File: config.mk
export PLATFORM = asap7
export DESIGN_NAME = led_pattern_reader
export DESIGN_NICKNAME = d
export VERILOG_FILES = /design/src/rtl/led_pattern_reader.sv
export SDC_FILE = /design/constraint.sdc
export NUM_CORES = 1
export LEC_CHECK = 0
export BUFFER_PORTS_ARGS = -buffer_cell BUFx2_ASAP7_75t_R
export CAP_MARGIN = 10
export CORE_AREA = 1 1 10.7 10.9
export CORNER = TC
export CTS_CLUSTER_SIZE = 24
export DETAILED_ROUTE_END_ITERATION = 10
export DIE_AREA = 0 0 11.7 11.9
export PLACE_DENSITY = 0.78
export SLEW_MARGIN = 15
export SYNTH_ARGS = -nofsm -noshare
export SYNTH_HDL_FRONTEND = slang
export SYNTH_SLANG_ARGS = --single-unit
File: constraint.sdc
# times in ps, capacitances in fF
create_clock -name clk -period 400 [get_ports clk]
set_clock_uncertainty 5 [all_clocks]
set_input_delay 60 -clock clk [delete_from_list [all_inputs] [get_ports clk]]
set_output_delay 60 -clock clk [all_outputs]
set_load 2 [all_outputs]
File: src/rtl/led_pattern_reader.sv
`default_nettype none
// ============================================================================
// Module      : led_pattern_reader
// Description : Steps through an LED pattern ROM and drives the board LEDs.
//               Each pattern is fetched (address + enable), captured after
//               the ROM's one-cycle read latency, then held for CLK_DIV
//               cycles before the address steps forward or backward with
//               wrap-around.
//
// Ports       : clk       - system clock
//               rst       - asynchronous active-high reset
//               run       - level; 1 = sequence runs, 0 = stop after hold
//               dir       - 0 = address increments, 1 = address decrements
//               restart   - one-cycle pulse; return to address 0
//               rom_addr  - address to pattern ROM
//               rom_en    - ROM port enable
//               rom_data  - ROM read data (valid one cycle after fetch)
//               leds      - registered LED drive
//               step      - one-cycle pulse when leds is loaded
//               busy      - high in every state except IDLE
//
// Revision    : 1.0 - initial release
// ============================================================================
module led_pattern_reader #(
    parameter int ADDR_W    = 12,
    parameter int DATA_W    = 4,
    parameter int CLK_DIV   = 50000000,
    parameter int ADDR_LAST = 4095
) (
    input  logic              clk,
    input  logic              rst,
    input  logic              run,
    input  logic              dir,
    input  logic              restart,
    output logic [ADDR_W-1:0] rom_addr,
    output logic              rom_en,
    input  logic [DATA_W-1:0] rom_data,
    output logic [DATA_W-1:0] leds,
    output logic              step,
    output logic              busy
);

    // Sized so that CLK_DIV-1 always fits; the counter never counts up.
    localparam int                 C_CNT_W     = $clog2(CLK_DIV + 1);
    localparam logic [C_CNT_W-1:0] C_CNT_LOAD  = C_CNT_W'(CLK_DIV - 1);
    localparam logic [ADDR_W-1:0]  C_ADDR_LAST = ADDR_W'(ADDR_LAST);

    typedef enum logic [1:0] {
        S_IDLE    = 2'd0,
        S_FETCH   = 2'd1,
        S_CAPTURE = 2'd2,
        S_HOLD    = 2'd3
    } state_t;

    state_t              r_state;
    state_t              w_state_nxt;
    logic [ADDR_W-1:0]   r_addr;
    logic [ADDR_W-1:0]   w_addr_nxt;
    logic [ADDR_W-1:0]   w_addr_adv;
    logic [C_CNT_W-1:0]  r_cnt;
    logic [C_CNT_W-1:0]  w_cnt_nxt;
    logic [DATA_W-1:0]   r_leds;
    logic [DATA_W-1:0]   w_leds_nxt;
    logic                r_step;
    logic                w_step_nxt;

    // ------------------------------------------------------------------
    // State register
    // ------------------------------------------------------------------
    always_ff @(posedge clk or posedge rst) begin
        if (rst) begin
            r_state <= S_IDLE;
        end else begin
            r_state <= w_state_nxt;
        end
    end

    // ------------------------------------------------------------------
    // Datapath registers
    // ------------------------------------------------------------------
    always_ff @(posedge clk or posedge rst) begin
        if (rst) begin
            r_addr <= '0;
            r_cnt  <= '0;
            r_leds <= '0;
            r_step <= 1'b0;
        end else begin
            r_addr <= w_addr_nxt;
            r_cnt  <= w_cnt_nxt;
            r_leds <= w_leds_nxt;
            r_step <= w_step_nxt;
        end
    end

    // Next address at hold expiry; dir is only looked at here, so a change
    // during the hold takes effect at the following advance.
    always_comb begin
        w_addr_adv = r_addr;
        if (dir) begin
            w_addr_adv = (r_addr == '0) ? C_ADDR_LAST : (r_addr - ADDR_W'(1));
        end else begin
            w_addr_adv = (r_addr == C_ADDR_LAST) ? '0 : (r_addr + ADDR_W'(1));
        end
    end

    // ------------------------------------------------------------------
    // Next-state and datapath control
    // ------------------------------------------------------------------
    always_comb begin
        w_state_nxt = r_state;
        w_addr_nxt  = r_addr;
        w_cnt_nxt   = r_cnt;
        w_leds_nxt  = r_leds;
        w_step_nxt  = 1'b0;

        case (r_state)
            S_IDLE: begin
                if (run) begin
                    w_state_nxt = S_FETCH;
                end
            end
            S_FETCH: begin
                w_state_nxt = S_CAPTURE;
            end
            S_CAPTURE: begin
                // ROM output is valid this cycle; load LEDs and start hold.
                w_leds_nxt  = rom_data;
                w_step_nxt  = 1'b1;
                w_cnt_nxt   = C_CNT_LOAD;
                w_state_nxt = S_HOLD;
            end
            S_HOLD: begin
                if (r_cnt == '0) begin
                    if (run) begin
                        w_addr_nxt  = w_addr_adv;
                        w_state_nxt = S_FETCH;
                    end else begin
                        // Stopping keeps the address so a resume refetches
                        // the pattern currently shown.
                        w_state_nxt = S_IDLE;
                    end
                end else begin
                    w_cnt_nxt = r_cnt - C_CNT_W'(1);
                end
            end
            default: begin
                w_state_nxt = S_IDLE;
            end
        endcase

        // restart overrides everything above, including an expiry or a
        // capture landing in the same cycle; the LEDs keep their value.
        if (restart) begin
            w_addr_nxt  = '0;
            w_cnt_nxt   = '0;
            w_leds_nxt  = r_leds;
            w_step_nxt  = 1'b0;
            w_state_nxt = run ? S_FETCH : S_IDLE;
        end
    end

    // Enable and busy decode straight from the state register so that an
    // asynchronous reset clears them without waiting for a clock edge.
    assign rom_en   = (r_state == S_FETCH) || (r_state == S_CAPTURE);
    assign busy     = (r_state != S_IDLE);
    assign rom_addr = r_addr;
    assign leds     = r_leds;
    assign step     = r_step;

endmodule
`default_nettype wire
Yosys cells after proc, flatten, opt, wreduce, memory -nomap -nowiden
Cells that the tools add are included.
{"block": "classes", "shifts": 0, "n_bitwise": 1, "n_mul": 0, "reduce_logical": 13, "magnitude_cmp": 0, "add_sub_neg": 3, "div": 0, "mux": 17, "eq_ne": 7}
{"operator": "$mux 12", "n": 7}
{"operator": "$mux 26", "n": 2}
{"operator": "$pmux 26 s2", "n": 1}
{"operator": "$logic_not 26->1", "n": 1}
{"operator": "$sub 26x1->26 const B", "n": 1}
{"operator": "$add 12x1->12 const B", "n": 1}
{"operator": "$eq 12x12->1 const B", "n": 1}
{"operator": "$logic_not 12->1", "n": 1}
{"operator": "$sub 12x1->12 const B", "n": 1}
{"operator": "$ne 3x3->1 const B", "n": 3}
{"operator": "$pmux 2 s4", "n": 1}
{"operator": "$reduce_bool 2->1", "n": 4}
{"operator": "$mux 2", "n": 3}
{"operator": "$reduce_and 2->1", "n": 3}
{"operator": "$eq 2x2->1 const B", "n": 2}
{"operator": "$mux 1", "n": 3}
{"operator": "$reduce_and 3->1", "n": 1}
{"operator": "$reduce_bool 3->1", "n": 1}
{"operator": "$eq 2x1->1 const B", "n": 1}
{"operator": "$logic_not 2->1", "n": 1}
{"operator": "$logic_or 1x1->1", "n": 1}
{"operator": "$not 1->1", "n": 1}
{"block": "totals", "ram_bits": 0, "output_inout_bits": 19, "latchBits": 0, "in_bits": 9, "regBits": 45, "rom_bits": 0, "n_memories": 0, "wordCells": 46}

Depth between registers and ports, before layout
Gate-level depths: netlist (run 1).
{"block": "depth", "word_depth": 7, "depth_mapped": 8, "depth_no_buf": 5}

Worst setup path before layout (run 1)
Ideal clock, no wire load.
{"block": "synth_path", "path_type": "register to register", "startpoint": "register r_cnt[14]", "endpoint": "register r_addr[6], in the netlist rom_addr[6]", "required_ps": 376.2, "arrival_ps": 286.5, "synth_period_minus_slack_ps": 310.3, "setup_time_ps": 18.8, "stages_incl_launch_ff": 7, "n_path_buf": 1, "slack_ps": 89.7, "path_cell_list": "DFFASRHQNx1 -> AND4x2 -> AND5x2 -> AND4x1 -> BUFx6f -> AND3x1 -> OA21x2"}
{"block": "synth_between", "elab_chain_len": 3}
{"element": "start: declaration", "line_no": "60", "text": "logic [C_CNT_W-1:0] r_cnt;"}
{"element": "start signal: assignment", "line_no": "89", "text": "r_cnt <= w_cnt_nxt;"}
{"element": "$logic_not 26->1", "line_no": "133", "text": "if (r_cnt == '0) begin"}
{"element": "$reduce_bool 2->1 (no source line)"}
{"element": "$reduce_and 3->1 (no source line)"}
{"element": "end signal: assignment", "line_no": "88", "text": "r_addr <= w_addr_nxt;"}
{"element": "end: declaration", "line_no": "57", "text": "logic [ADDR_W-1:0] r_addr;"}
No other way between the ends.
A chain may end at the register's enable or synchronous reset.

Final worst setup path (run 1)
{"block": "layout_path", "startpoint": "register r_cnt[14]", "endpoint": "register r_addr[5], in the netlist rom_addr[5]"}
The elaborated chain is that of the path after synthesis.

==> results of run 1 <==
## worst min path at each step
stage               end
2_1_floorplan  r_cnt[7]
6_report        leds[3]
3_3_place_gp   r_cnt[7]
5_1_grt         leds[2]
3_5_place_dp   r_cnt[7]
4_1_cts         leds[3]
## power breakdown
part	switching, W	total [W]	internal, W
combinational	0.000202	0.000358	0.000156
clock	0.0000480	0.0000648	0.0000168
sequential	0.0000428	0.000188	0.000145
## flip-flops by register name, indices dropped and copies added, names as in the netlist
name,count
rom_addr,12
r_cnt,26
leds,4
step,1
r_state,2
## stage by stage
stage | cells | util [%] | hold slack, ps | power [W] | setup slack [ps]
after global routing | 484 | 54.4 | 6.10 | 0.000629 | 42.3
after global placement | 476 | 53.7 | 61.1 | 0.000537 | 62.7
final | 484 | 54.4 | 9.97 | 0.000610 | 45.4
after CTS | 484 | 54.4 | 9.38 | 0.000605 | 49.1
after floorplan | 394 | - | 58.6 | 0.000495 | 89.7
after detailed placement | 476 | 53.7 | 61.5 | 0.000541 | 58.2
## layer usage
metal | routed length (um) | part of all wire (%)
M4 | 101 | 11
M6 | 0 | 0
M5 | 23 | 2.4
M3 | 496 | 53
M7 | 0 | 0
M2 | 317 | 34
## cell usage after synthesis, types with 2 or more instances
cell / n
XNOR2x2: 3
AO21x1: 29
NAND3x1: 7
BUFx2: 17
AOI221x1: 2
AO32x1: 4
OR2x2: 9
INVx1: 51
AND4x2: 2
OR5x1: 2
AOI21x1: 11
OAI21x1: 4
AND2x2: 11
AND5x1: 9
AND3x1: 35
AND5x2: 3
OA211x2: 5
AOI211x1: 3
NOR2x1: 11
BUFx6f: 3
AO22x1: 3
DFFASRHQNx1: 45
BUFx3: 2
NAND2x1: 14
AO221x1: 6
OA21x2: 16
OR3x1: 10
AND4x1: 18
OR4x1: 9
## worst max-delay path, stage by stage (launching register included)
cell and delay (ps):
DFFASRHQNx1 89, AND4x2 59, AND5x2 51, AND4x1 33
BUFx3 39, AND3x1 35, OA21x2 21
## placed cells by master, fill, tap and decap left out, types with 2 or more instances in the layout
cell type    count
OR3x1           10
AOI211x1         3
INVx3            2
INVx1           50
NOR2x1          11
AND4x2           2
AO21x1          29
AND5x1           9
OAI21x1          4
OA211x2          5
AO221x1          6
BUFx2           32
OR5x1            2
NAND2x1         14
AND5x2           3
BUFx3            5
OA21x2          16
TIEHIx1         45
AND2x2          11
AOI21x1         11
AO22x1           3
NAND3x1          7
AND3x1          35
XNOR2x2          3
OR2x2            9
DFFASRHQNx1     45
AO32x1           4
AOI221x1         2
AND4x1          18
OR4x1            9
## layout make-up
| class | count | area [um2] |
|---|---|---|
| clock buffers | 5 | 0.365 |
| clock inverters | 3 | 0.262 |
| fillers | 500 | 42.8 |
| inverters | 51 | 2.25 |
| multi-input cells | 231 | 24.7 |
| flip-flops and latches | 45 | 17.1 |
| well taps | 72 | 2.10 |
| tie cells | 45 | 1.97 |
| repair buffers | 32 | 2.41 |
## kinds of logic after synthesis
logic type,count (synthesis)
AOI/OAI and AO/OA,86
xor gates and xnor gates,4
buffers and inverters,73
DFF,45
other,1
and+or+nand+nor,141
==> qor.csv, run 1 <==
stage,metric,value,unit
outcome,outcome,"finished, final reports clean",
synthesis,ys async rst share,100,%
clocking,Sink Count,45,
timing,final number of setup-violating endpoints,0,
global_route,grt peak-use layer,M3,
routing,average routed wire per standard cell,1.94,um
clocking,htree depth,2,
routing,DR vias/cell,7.41,
synthesis,simple-gate portion of the synthesized area,31.2,%
clocking,Worst-Skew Late Latency,59,ps
global_route,first-pass GRT wire length,1.56,mm
timing,Final min period,355,ps
timing,period utilization,88.7,%
global_route,largest net degree at the start of global routing,46,
synthesis,sequential-to-total area share from yosys stat,37.2,%
global_route,M4 usage in global routing,2.00,%
synthesis,synth top area cells,"DFFASRHQNx1, AND3x1, AO21x1, INVx1, AND4x1",
finish,Syn-to-layout area delta,11.4,%
global_route,M2 GRT Util,18.3,%
worst_setup_path,worst path arrival time,395,ps
floorplanning,Core ar.,94.0,um2
worst_setup_path,r2r worst-path depth,6,
routing,Iter 0 DRT Violations,113,
worst_hold_path,worst hold path class,input pin to register,
flow_run,Max Cap Viol,0,
synthesis,xor/xnor share of the synthesized area,1.40,%
timing,Slew Limit Fails,0,
worst_setup_path,CP Launch Type,register,
timing,worst slew pin tran,197,ps
synthesis,Cell variety after synth,35,
worst_setup_path,CP endpoint,rom_addr[5],
placed_design,dpl cell area,50.5,um2
synthesis,post-synth design cell area,45.9,um2
synthesis,Compound-Gate Fraction of Synth Area,21.3,%
synthesis,synthesis-stage register bit count,45,
finish,n_diodes,0,
clocking,CTS tree,done,
worst_hold_path,Hold Startpoint,rom_data[3],
clocking,CTS root buffer,BUFx2,
worst_setup_path,RR Endpoint,rom_addr[5],
synthesis,syn avg cell area,0.131,um2
clocking,Clock Tree Buf Depth,2,
floorplanning,I/O pins,28,
synthesis,Synth Instances,350,
synthesis,largest family of logic cells by synthesized area,simple AND/OR/NAND/NOR gates,
synthesis,"Primary FF master, synth",DFFASRHQNx1,
routing,drt drc,0,
worst_setup_path,crit-path max FO,20,
timing,Slew HR,38.4,%
pwr,maximum vdd drop,2.96,mV
synthesis,post-synth top area share,37.2,%
placed_design,gpl congestion,0.533,
synthesis,adder-cell area share of the yosys netlist,0,%
global_route,GRT M3 Usage,18.9,%
finish,NumNets Final,420,
placed_design,DP HPWL,676,um
pwr,Leak Pwr,34.4,nW
floorplanning,Die ar.,139,um2
routing,total wire length,939,um
synthesis,largest area contributor in the synthesized netlist,DFFASRHQNx1,
floorplanning,Initial Util,48.9,%
routing,number of detailed-route iterations in the first pass,4,
finish,share of cells above drive strength 1,22.8,%
placed_design,Port Buffer Count,27,
global_route,gr ovfl total,0,
worst_setup_path,Required @ worst endpoint,441,ps
clocking,CTS Hold Buffers Added,0,
worst_setup_path,critical path class,register to register,
synthesis,Yosys Warn Count,1,
clocking,CTS Buf Count,5,
clocking,"Clk pin slew, worst setup/hold paths",45,ps
finish,final instance area,51.1,um2
global_route,GRT Total Usage,8.40,%
worst_setup_path,crit path from,r_cnt[14],
timing,RSZ-0062 raised after global routing,false,
clocking,setup bufs post-CTS,0,
floorplanning,Die Ht,11.9,um
clocking,post_cts resized,0,
worst_hold_path,WHS Path Cells,2,
routing,Vias,3587,
timing,count of final hold-check violations,0,
worst_setup_path,reg-to-reg startpoint,r_cnt[14],
worst_setup_path,R2R setup slack,45,ps
floorplanning,row count,36,
floorplanning,die width,11.7,um
timing,setup TNS,0,ps
worst_setup_path,CP Capture Type,register,
global_route,vias in the first global route,3378,
timing,f_max,2820,MHz
routing,Final ANT Viol Nets,0,
pwr,PwrDens,11900,nW/um2
Note: power is estimated with default switching activity, not from simulation.
==> run 2: changes to the inputs <==
--- a/config.mk
+++ b/config.mk
@@ -7,11 +7,12 @@
 export LEC_CHECK = 0
 export BUFFER_PORTS_ARGS = -buffer_cell BUFx2_ASAP7_75t_R
 export CAP_MARGIN = 10
-export CORE_AREA = 1 1 10.7 10.9
+export CORE_AREA = 1.2 1.2 10.9 11.1
 export CORNER = TC
+export CTS_BUF_LIST = BUFx2_ASAP7_75t_R BUFx4_ASAP7_75t_R BUFx8_ASAP7_75t_R
 export CTS_CLUSTER_SIZE = 24
 export DETAILED_ROUTE_END_ITERATION = 10
-export DIE_AREA = 0 0 11.7 11.9
+export DIE_AREA = 0 0 12.1 12.3
 export PLACE_DENSITY = 0.78
 export SLEW_MARGIN = 15
 export SYNTH_ARGS = -nofsm -noshare
==> run 2 against run 1 <==
Sequential share of layout area down 0.057 points. Power up 0.37%. Sequential power is 2% lower. Worst hold slack lost 0.17 ps. Fmax increased by 2.4%. First-iteration DRC count is 11% lower. Highest routed layer unchanged. Sequential cell count unchanged. Critical path depth fell by 1. Register-to-register slack better by 8 ps.
==> qor.csv, run 2 (same netlist as run 1, synthesis figures left out) <==
stage,metric,value,unit,change
clocking,CTS Hold Buffers Added,0,,unchanged
floorplanning,Initial Util,49.1,%,+0.27 points
clocking,"Clk pin slew, worst setup/hold paths",47,ps,about the same
timing,Slew HR,37.2,%,-1.2 points
pwr,Internal,0.000319,W,+0.55%
pwr,maximum vdd drop,3.68,mV,+24%
finish,NumNets Final,421,,+0.24%
timing,f_max,2890,MHz,+2.4%
global_route,vias in the first global route,3206,,-5.1%
worst_setup_path,crit path from,r_cnt[0],,
worst_setup_path,CP Capture Type,register,,
worst_setup_path,R2R setup slack,54,ps,+8 ps
global_route,first-pass GRT wire length,1.55,mm,-0.32%
worst_setup_path,Stages on worst setup path,5,,-1
flow_run,Max Cap Viol,0,,unchanged
finish,Util after Layout,54.8,%,+0.40 points
pwr,Flop pwr share,30.1,%,-0.6 points
outcome,outcome,"finished, final reports clean",,
routing,Vias,3572,,-0.42%
finish,n_diodes,0,,unchanged
worst_setup_path,Required @ worst endpoint,451,ps,+10 ps
routing,drt drc,0,,unchanged
finish,multi-input logic area,24.7,um2,unchanged
worst_setup_path,crit-path max FO,14,,-30%
finish,Syn-to-layout area delta,11.6,%,
global_route,gr ovfl total,0,,unchanged
worst_setup_path,CP Buf/Inv Count,0,,-1
floorplanning,Die Ht,12.3,um,+3.4%
clocking,setup bufs post-CTS,0,,unchanged
timing,hold_ws,9.80,ps,-0.170 ps
worst_setup_path,worst path arrival time,397,ps,+2 ps
pwr,clock network power share,10.5,%,about the same
floorplanning,I/O pins,28,,unchanged
floorplanning,die width,12.1,um,+3.4%
timing,worst slew pin tran,201,ps,+3.83 ps
pwr,Sw Ratio,47.9,%,-0.090 points
placed_design,gpl congestion,0.545,,+2.3%
worst_setup_path,r2r worst-path depth,5,,-1
clocking,CTS tree,done,,
finish,Filler cells,513,,+2.6%
worst_setup_path,slowest cell delay on critical path,91,ps,+2 ps
clocking,post_cts resized,0,,unchanged
clocking,CTS Buf Count,5,,unchanged
placed_design,dpl cells,477,,+0.21%
pwr,PwrDens,12000,nW/um2,+0.20%
finish,Reg area,17.1,um2,unchanged
finish,"commonest non-fill, non-tap cell in the layout",INVx1,,
worst_setup_path,critical path class,register to register,,
floorplanning,Core ar.,93.4,um2,-0.56%
timing,Slew Limit Fails,0,,unchanged
worst_setup_path,worst-path cell chain,"AND5x2, AND4x2, NAND3x1, AND2x2, AO32x1",,
finish,share of cells above drive strength 1,23.0,%,+0.19 points
routing,routed length on M3,500,um,+0.81%
timing,Final min period,346,ps,-8.44 ps
placed_design,Port Buffer Count,27,,unchanged
worst_hold_path,worst hold path class,input pin to register,,
pwr,Combinational Power Share,59.4,%,+0.8 points
timing,final number of setup-violating endpoints,0,,unchanged
worst_setup_path,"CP delay by family, top",simple AND/OR/NAND/NOR gates,,
pwr,switching power,0.000293,W,+0.18%
routing,average routed wire per standard cell,1.98,um,+1.9%
global_route,largest net degree at the start of global routing,46,,unchanged
worst_setup_path,CP Launch Type,register,,
routing,number of detailed-route iterations in the first pass,4,,unchanged
finish,Top reg by flops,r_cnt,,
finish,most frequent cells in the layout,"INVx1, DFFASRHQNx1, TIEHIx1, AND3x1, BUFx2",,
routing,Iter 0 DRT Violations,101,,-11%
timing,period utilization,86.5,%,-2.1 points
placed_design,dpl cell area,50.6,um2,+0.17%
timing,RSZ-0062 raised after global routing,false,,
pwr,Leak Pwr,34.6,nW,+0.40%
placed_design,DP HPWL,685,um,+1.4%
floorplanning,row count,36,,unchanged
timing,count of final hold-check violations,0,,unchanged
finish,Finished Layout Cells,485,,+0.21%
routing,total wire length,959,um,+2.1%
routing,DR vias/cell,7.36,,-0.62%
floorplanning,Die ar.,149,um2,+6.9%
clocking,Sink Count,45,,unchanged
routing,Final ANT Viol Nets,0,,unchanged
routing,Routed M2 length,342,um,+7.9%
finish,final instance area,51.2,um2,+0.17%
finish,max FFs per register,26,,unchanged
routing,WL M4,86,um,-15%
worst_setup_path,RR Endpoint,r_cnt[14],,
worst_setup_path,CP endpoint,r_cnt[14],,
global_route,GRT Total Usage,7.85,%,-0.55 points
routing,Top Metal Used,M5,,
clocking,Clock Tree Buf Depth,2,,unchanged
timing,setup TNS,0,ps,unchanged
clocking,CTS root buffer,BUFx2,,
clocking,Worst-Skew Late Latency,59,ps,about the same
worst_setup_path,reg-to-reg startpoint,r_cnt[0],,
clocking,htree depth,2,,unchanged
worst_setup_path,"Slowest-stage cell, CP",DFFASRHQNx1,,
==> run 2: layer usage <==
layer  GRT usage, %  vias up
M2             17.3     1955
M4             1.64       33
M5             1.89        0
M6                0        0
M1                -     1333
M3             17.1      251
M7                0        -
==> run 2: worst register-to-register path: cells and delay by family (launching register included) <==
kind             cells  stage delay [ps]
flip-flops           1               91
AO/OA/AOI/OAI        1               38
AND/OR/NAND/NOR      4              210
==> run 2: area by class of cell <==
| type | count | share of cell area, % |
|---|---|---|
| Timing Repair Buffer | 33 | 4.87 |
| Tie cell | 45 | 3.84 |
| Inverter | 51 | 4.38 |
| Clock buffer | 5 | 0.712 |
| Sequential cell | 45 | 33.3 |
| Multi-Input combinational cell | 231 | 48.3 |
| Clock inverter | 3 | 0.513 |
| Tap cell | 72 | 4.10 |
==> run 2: how the worst min path moves through the flow <==
stage	startpoint	endpoint	slack, ps	depth (start not counted)
6_report	rom_data[2]	leds[2]	10	2
5_1_grt	rom_data[2]	leds[2]	5	2
3_5_place_dp	r_cnt[7]	r_cnt[7]	62	1
4_1_cts	rom_data[2]	leds[2]	9	2
2_1_floorplan	r_cnt[7]	r_cnt[7]	59	1
3_3_place_gp	r_cnt[7]	r_cnt[7]	61	1
==> run 2: power by group through the flow <==
stage	Sequential, W	Combinational, W	Clock (W)
2_1_floorplan	0.000179	0.000316	0
3_3_place_gp	0.000187	0.000356	0
3_5_place_dp	0.000187	0.000359	0
4_1_cts	0.000184	0.000360	0.0000650
5_1_grt	0.000187	0.000377	0.0000688
6_report	0.000184	0.000364	0.0000645
==> run 2: through the flow <==
step,power [W],setup WS (ps)
3_5_place_dp,0.000546,65.9
4_1_cts,0.000608,57.4
3_3_place_gp,0.000543,65.2
2_1_floorplan,0.000495,89.7
6_report,0.000612,53.8
5_1_grt,0.000632,44.1
==> run 3: changes to the inputs <==
--- a/config.mk
+++ b/config.mk
@@ -13,6 +13,7 @@
 export CTS_CLUSTER_SIZE = 24
 export DETAILED_ROUTE_END_ITERATION = 10
 export DIE_AREA = 0 0 12.1 12.3
+export GPL_TIMING_DRIVEN = 0
 export PLACE_DENSITY = 0.78
 export SLEW_MARGIN = 15
 export SYNTH_ARGS = -nofsm -noshare
==> constraint.sdc (replaced) <==
# times in ps, capacitances in fF
create_clock -name clk -period 390 [get_ports clk]
set_clock_uncertainty 5 [all_clocks]
set_input_delay 58.5 -clock clk [delete_from_list [all_inputs] [get_ports clk]]
set_output_delay 58.5 -clock clk [all_outputs]
set_load 2 [all_outputs]
==> run 3 against run 2 <==
Power up 5.1%. Die area unchanged. Fmax rose by 0.92%. Final area rose by 3.5%. Final cell count is 3.7% higher. Non-clock buffer count rose by 18. Worst hold slack improved by 2.3 ps. Highest routed layer unchanged. Critical path depth rose by 1. Core utilization is 1.9 points higher. Global-route usage is 0.33 points higher. Register-to-register slack got worse by 7 ps. Sequential share of layout area shrank 1.1 points.
==> qor.csv, run 3 (same netlist as run 1, synthesis figures left out) <==
stage,metric,value,unit,change
clocking,CTS root buffer,BUFx2,,
clocking,setup bufs post-CTS,0,,unchanged
floorplanning,I/O pins,28,,unchanged
worst_setup_path,critical path class,register to register,,
clocking,CTS Hold Buffers Added,0,,unchanged
clocking,Worst-Skew Late Latency,58,ps,about the same
routing,DR vias/cell,7.43,,+0.90%
worst_hold_path,worst hold path class,input pin to register,,
routing,average routed wire per standard cell,1.97,um,-0.16%
outcome,outcome,"finished, final reports clean",,
global_route,largest net degree at the start of global routing,19,,-59%
floorplanning,Die Ht,12.3,um,unchanged
finish,max FFs per register,26,,unchanged
pwr,Leak Pwr,37.5,nW,+8.5%
clocking,Clock Tree Buf Depth,2,,unchanged
pwr,PwrDens,12100,nW/um2,+1.5%
worst_setup_path,CP Launch Type,register,,
clocking,post_cts resized,0,,unchanged
global_route,first-pass GRT wire length,1.62,mm,+4.2%
clocking,Sink Count,45,,unchanged
floorplanning,row count,36,,unchanged
global_route,GRT Total Usage,8.19,%,+0.33 points
global_route,vias in the first global route,3394,,+5.9%
worst_setup_path,crit-path max FO,10,,-4
placed_design,DP HPWL,737,um,+7.5%
finish,Util after Layout,56.7,%,+1.9 points
finish,most frequent cells in the layout,"INVx1, BUFx2, DFFASRHQNx1, TIEHIx1, AND3x1",,
timing,worst slew pin tran,67.6,ps,-133 ps
routing,number of detailed-route iterations in the first pass,4,,unchanged
timing,count of final hold-check violations,0,,unchanged
placed_design,dpl cells,494,,+3.6%
timing,setup TNS,0,ps,unchanged
routing,Vias,3738,,+4.6%
finish,share of cells above drive strength 1,26.2,%,+3.2 points
timing,RSZ-0062 raised after global routing,false,,
timing,Slew Limit Fails,0,,unchanged
finish,NumNets Final,439,,+4.3%
clocking,htree depth,2,,unchanged
timing,Final min period,343,ps,-3.17 ps
finish,n_diodes,0,,unchanged
routing,Final ANT Viol Nets,0,,unchanged
timing,Slew HR,78.9,%,+42 points
global_route,gr ovfl total,0,,unchanged
clocking,"Clk pin slew, worst setup/hold paths",42,ps,-5 ps
floorplanning,Die ar.,149,um2,unchanged
floorplanning,die width,12.1,um,unchanged
worst_setup_path,R2R setup slack,47,ps,-7 ps
finish,"commonest non-fill, non-tap cell in the layout",INVx1,,
timing,f_max,2920,MHz,+0.92%
timing,final number of setup-violating endpoints,0,,unchanged
worst_setup_path,worst path arrival time,381,ps,-16 ps
placed_design,Port Buffer Count,26,,-3.7%
worst_setup_path,CP Capture Type,register,,
timing,hold_ws,12.1,ps,+2.27 ps
routing,drt drc,0,,unchanged
timing,fin worst setup slack,47.0,ps,-6.83 ps
floorplanning,Initial Util,49.1,%,unchanged
finish,Syn-to-layout area delta,15.4,%,
finish,Top reg by flops,r_cnt,,
routing,total wire length,993,um,+3.5%
finish,Finished Layout Cells,503,,+3.7%
timing,period utilization,88.0,%,+1.4 points
floorplanning,Core ar.,93.4,um2,unchanged
placed_design,gpl congestion,0.554,,+1.7%
placed_design,pre-CTS WS,56.7,ps,-9.24 ps
clocking,CTS Buf Count,5,,unchanged
flow_run,Max Cap Viol,0,,unchanged
routing,Iter 0 DRT Violations,123,,+22%
clocking,CTS tree,done,,
worst_setup_path,Required @ worst endpoint,428,ps,-23 ps
pwr,maximum vdd drop,3.35,mV,-8.8%
[run 3: per-layer routing]
metal / vias up / GRT usage (%) / wire, um
M3: 293 / 17.9 / 521
M7: - / 0 / 0
M2: 2040 / 18.3 / 342
M1: 1369 / - / -
M4: 36 / 1.46 / 105
M5: 0 / 1.83 / 24
M6: 0 / 0 / 0
[run 3: critical path, stage by stage (launching register included)]
cell,delay (ps)
DFFASRHQNx1,90
AND4x2,60
AND5x2,52
AND4x1,44
BUFx6f,26
AND3x1,26
OA21x2,22
[run 3: area by class of cell]
class	instances	area [um2]
Timing Repair Buffer	29	2.35
Buffer	22	1.85
Tap cell	72	2.10
Clock inverter	2	0.160
Fill cell	515	40.4
Sequential cell	45	17.1
Tie cell	45	1.97
Inverter	51	2.25
Multi-Input combinational cell	231	24.7
Clock buffer	6	0.539
[run 3: final timing paths]
kind | from | end | cells after the start
min | rom_data[0] | leds[0] | 2
min in group asynchronous | rst | leds[3] | 3
max | r_cnt[14] | rom_addr[7] | 6
min reg2reg | r_cnt[7] | r_cnt[7] | 1
max reg2reg | r_cnt[14] | rom_addr[7] | 6
max in group asynchronous | rst | r_cnt[0] | 5
[run 3: where the power goes]
group	internal (W)	switching (W)	total, W
Sequential	0.000148	0.0000374	0.000186
Combinational	0.000168	0.000219	0.000387
Clock	0.0000240	0.0000460	0.0000700
Total	0.000341	0.000303	0.000643
[run 3: per-stage QoR]
stage               area (um2)  power (W)
floorplan                 47.8   0.000507
global placement          51.8   0.000564
finish                    53.0   0.000643
CTS                       52.9   0.000639
global route              53.0   0.000665
detailed placement        52.2   0.000569
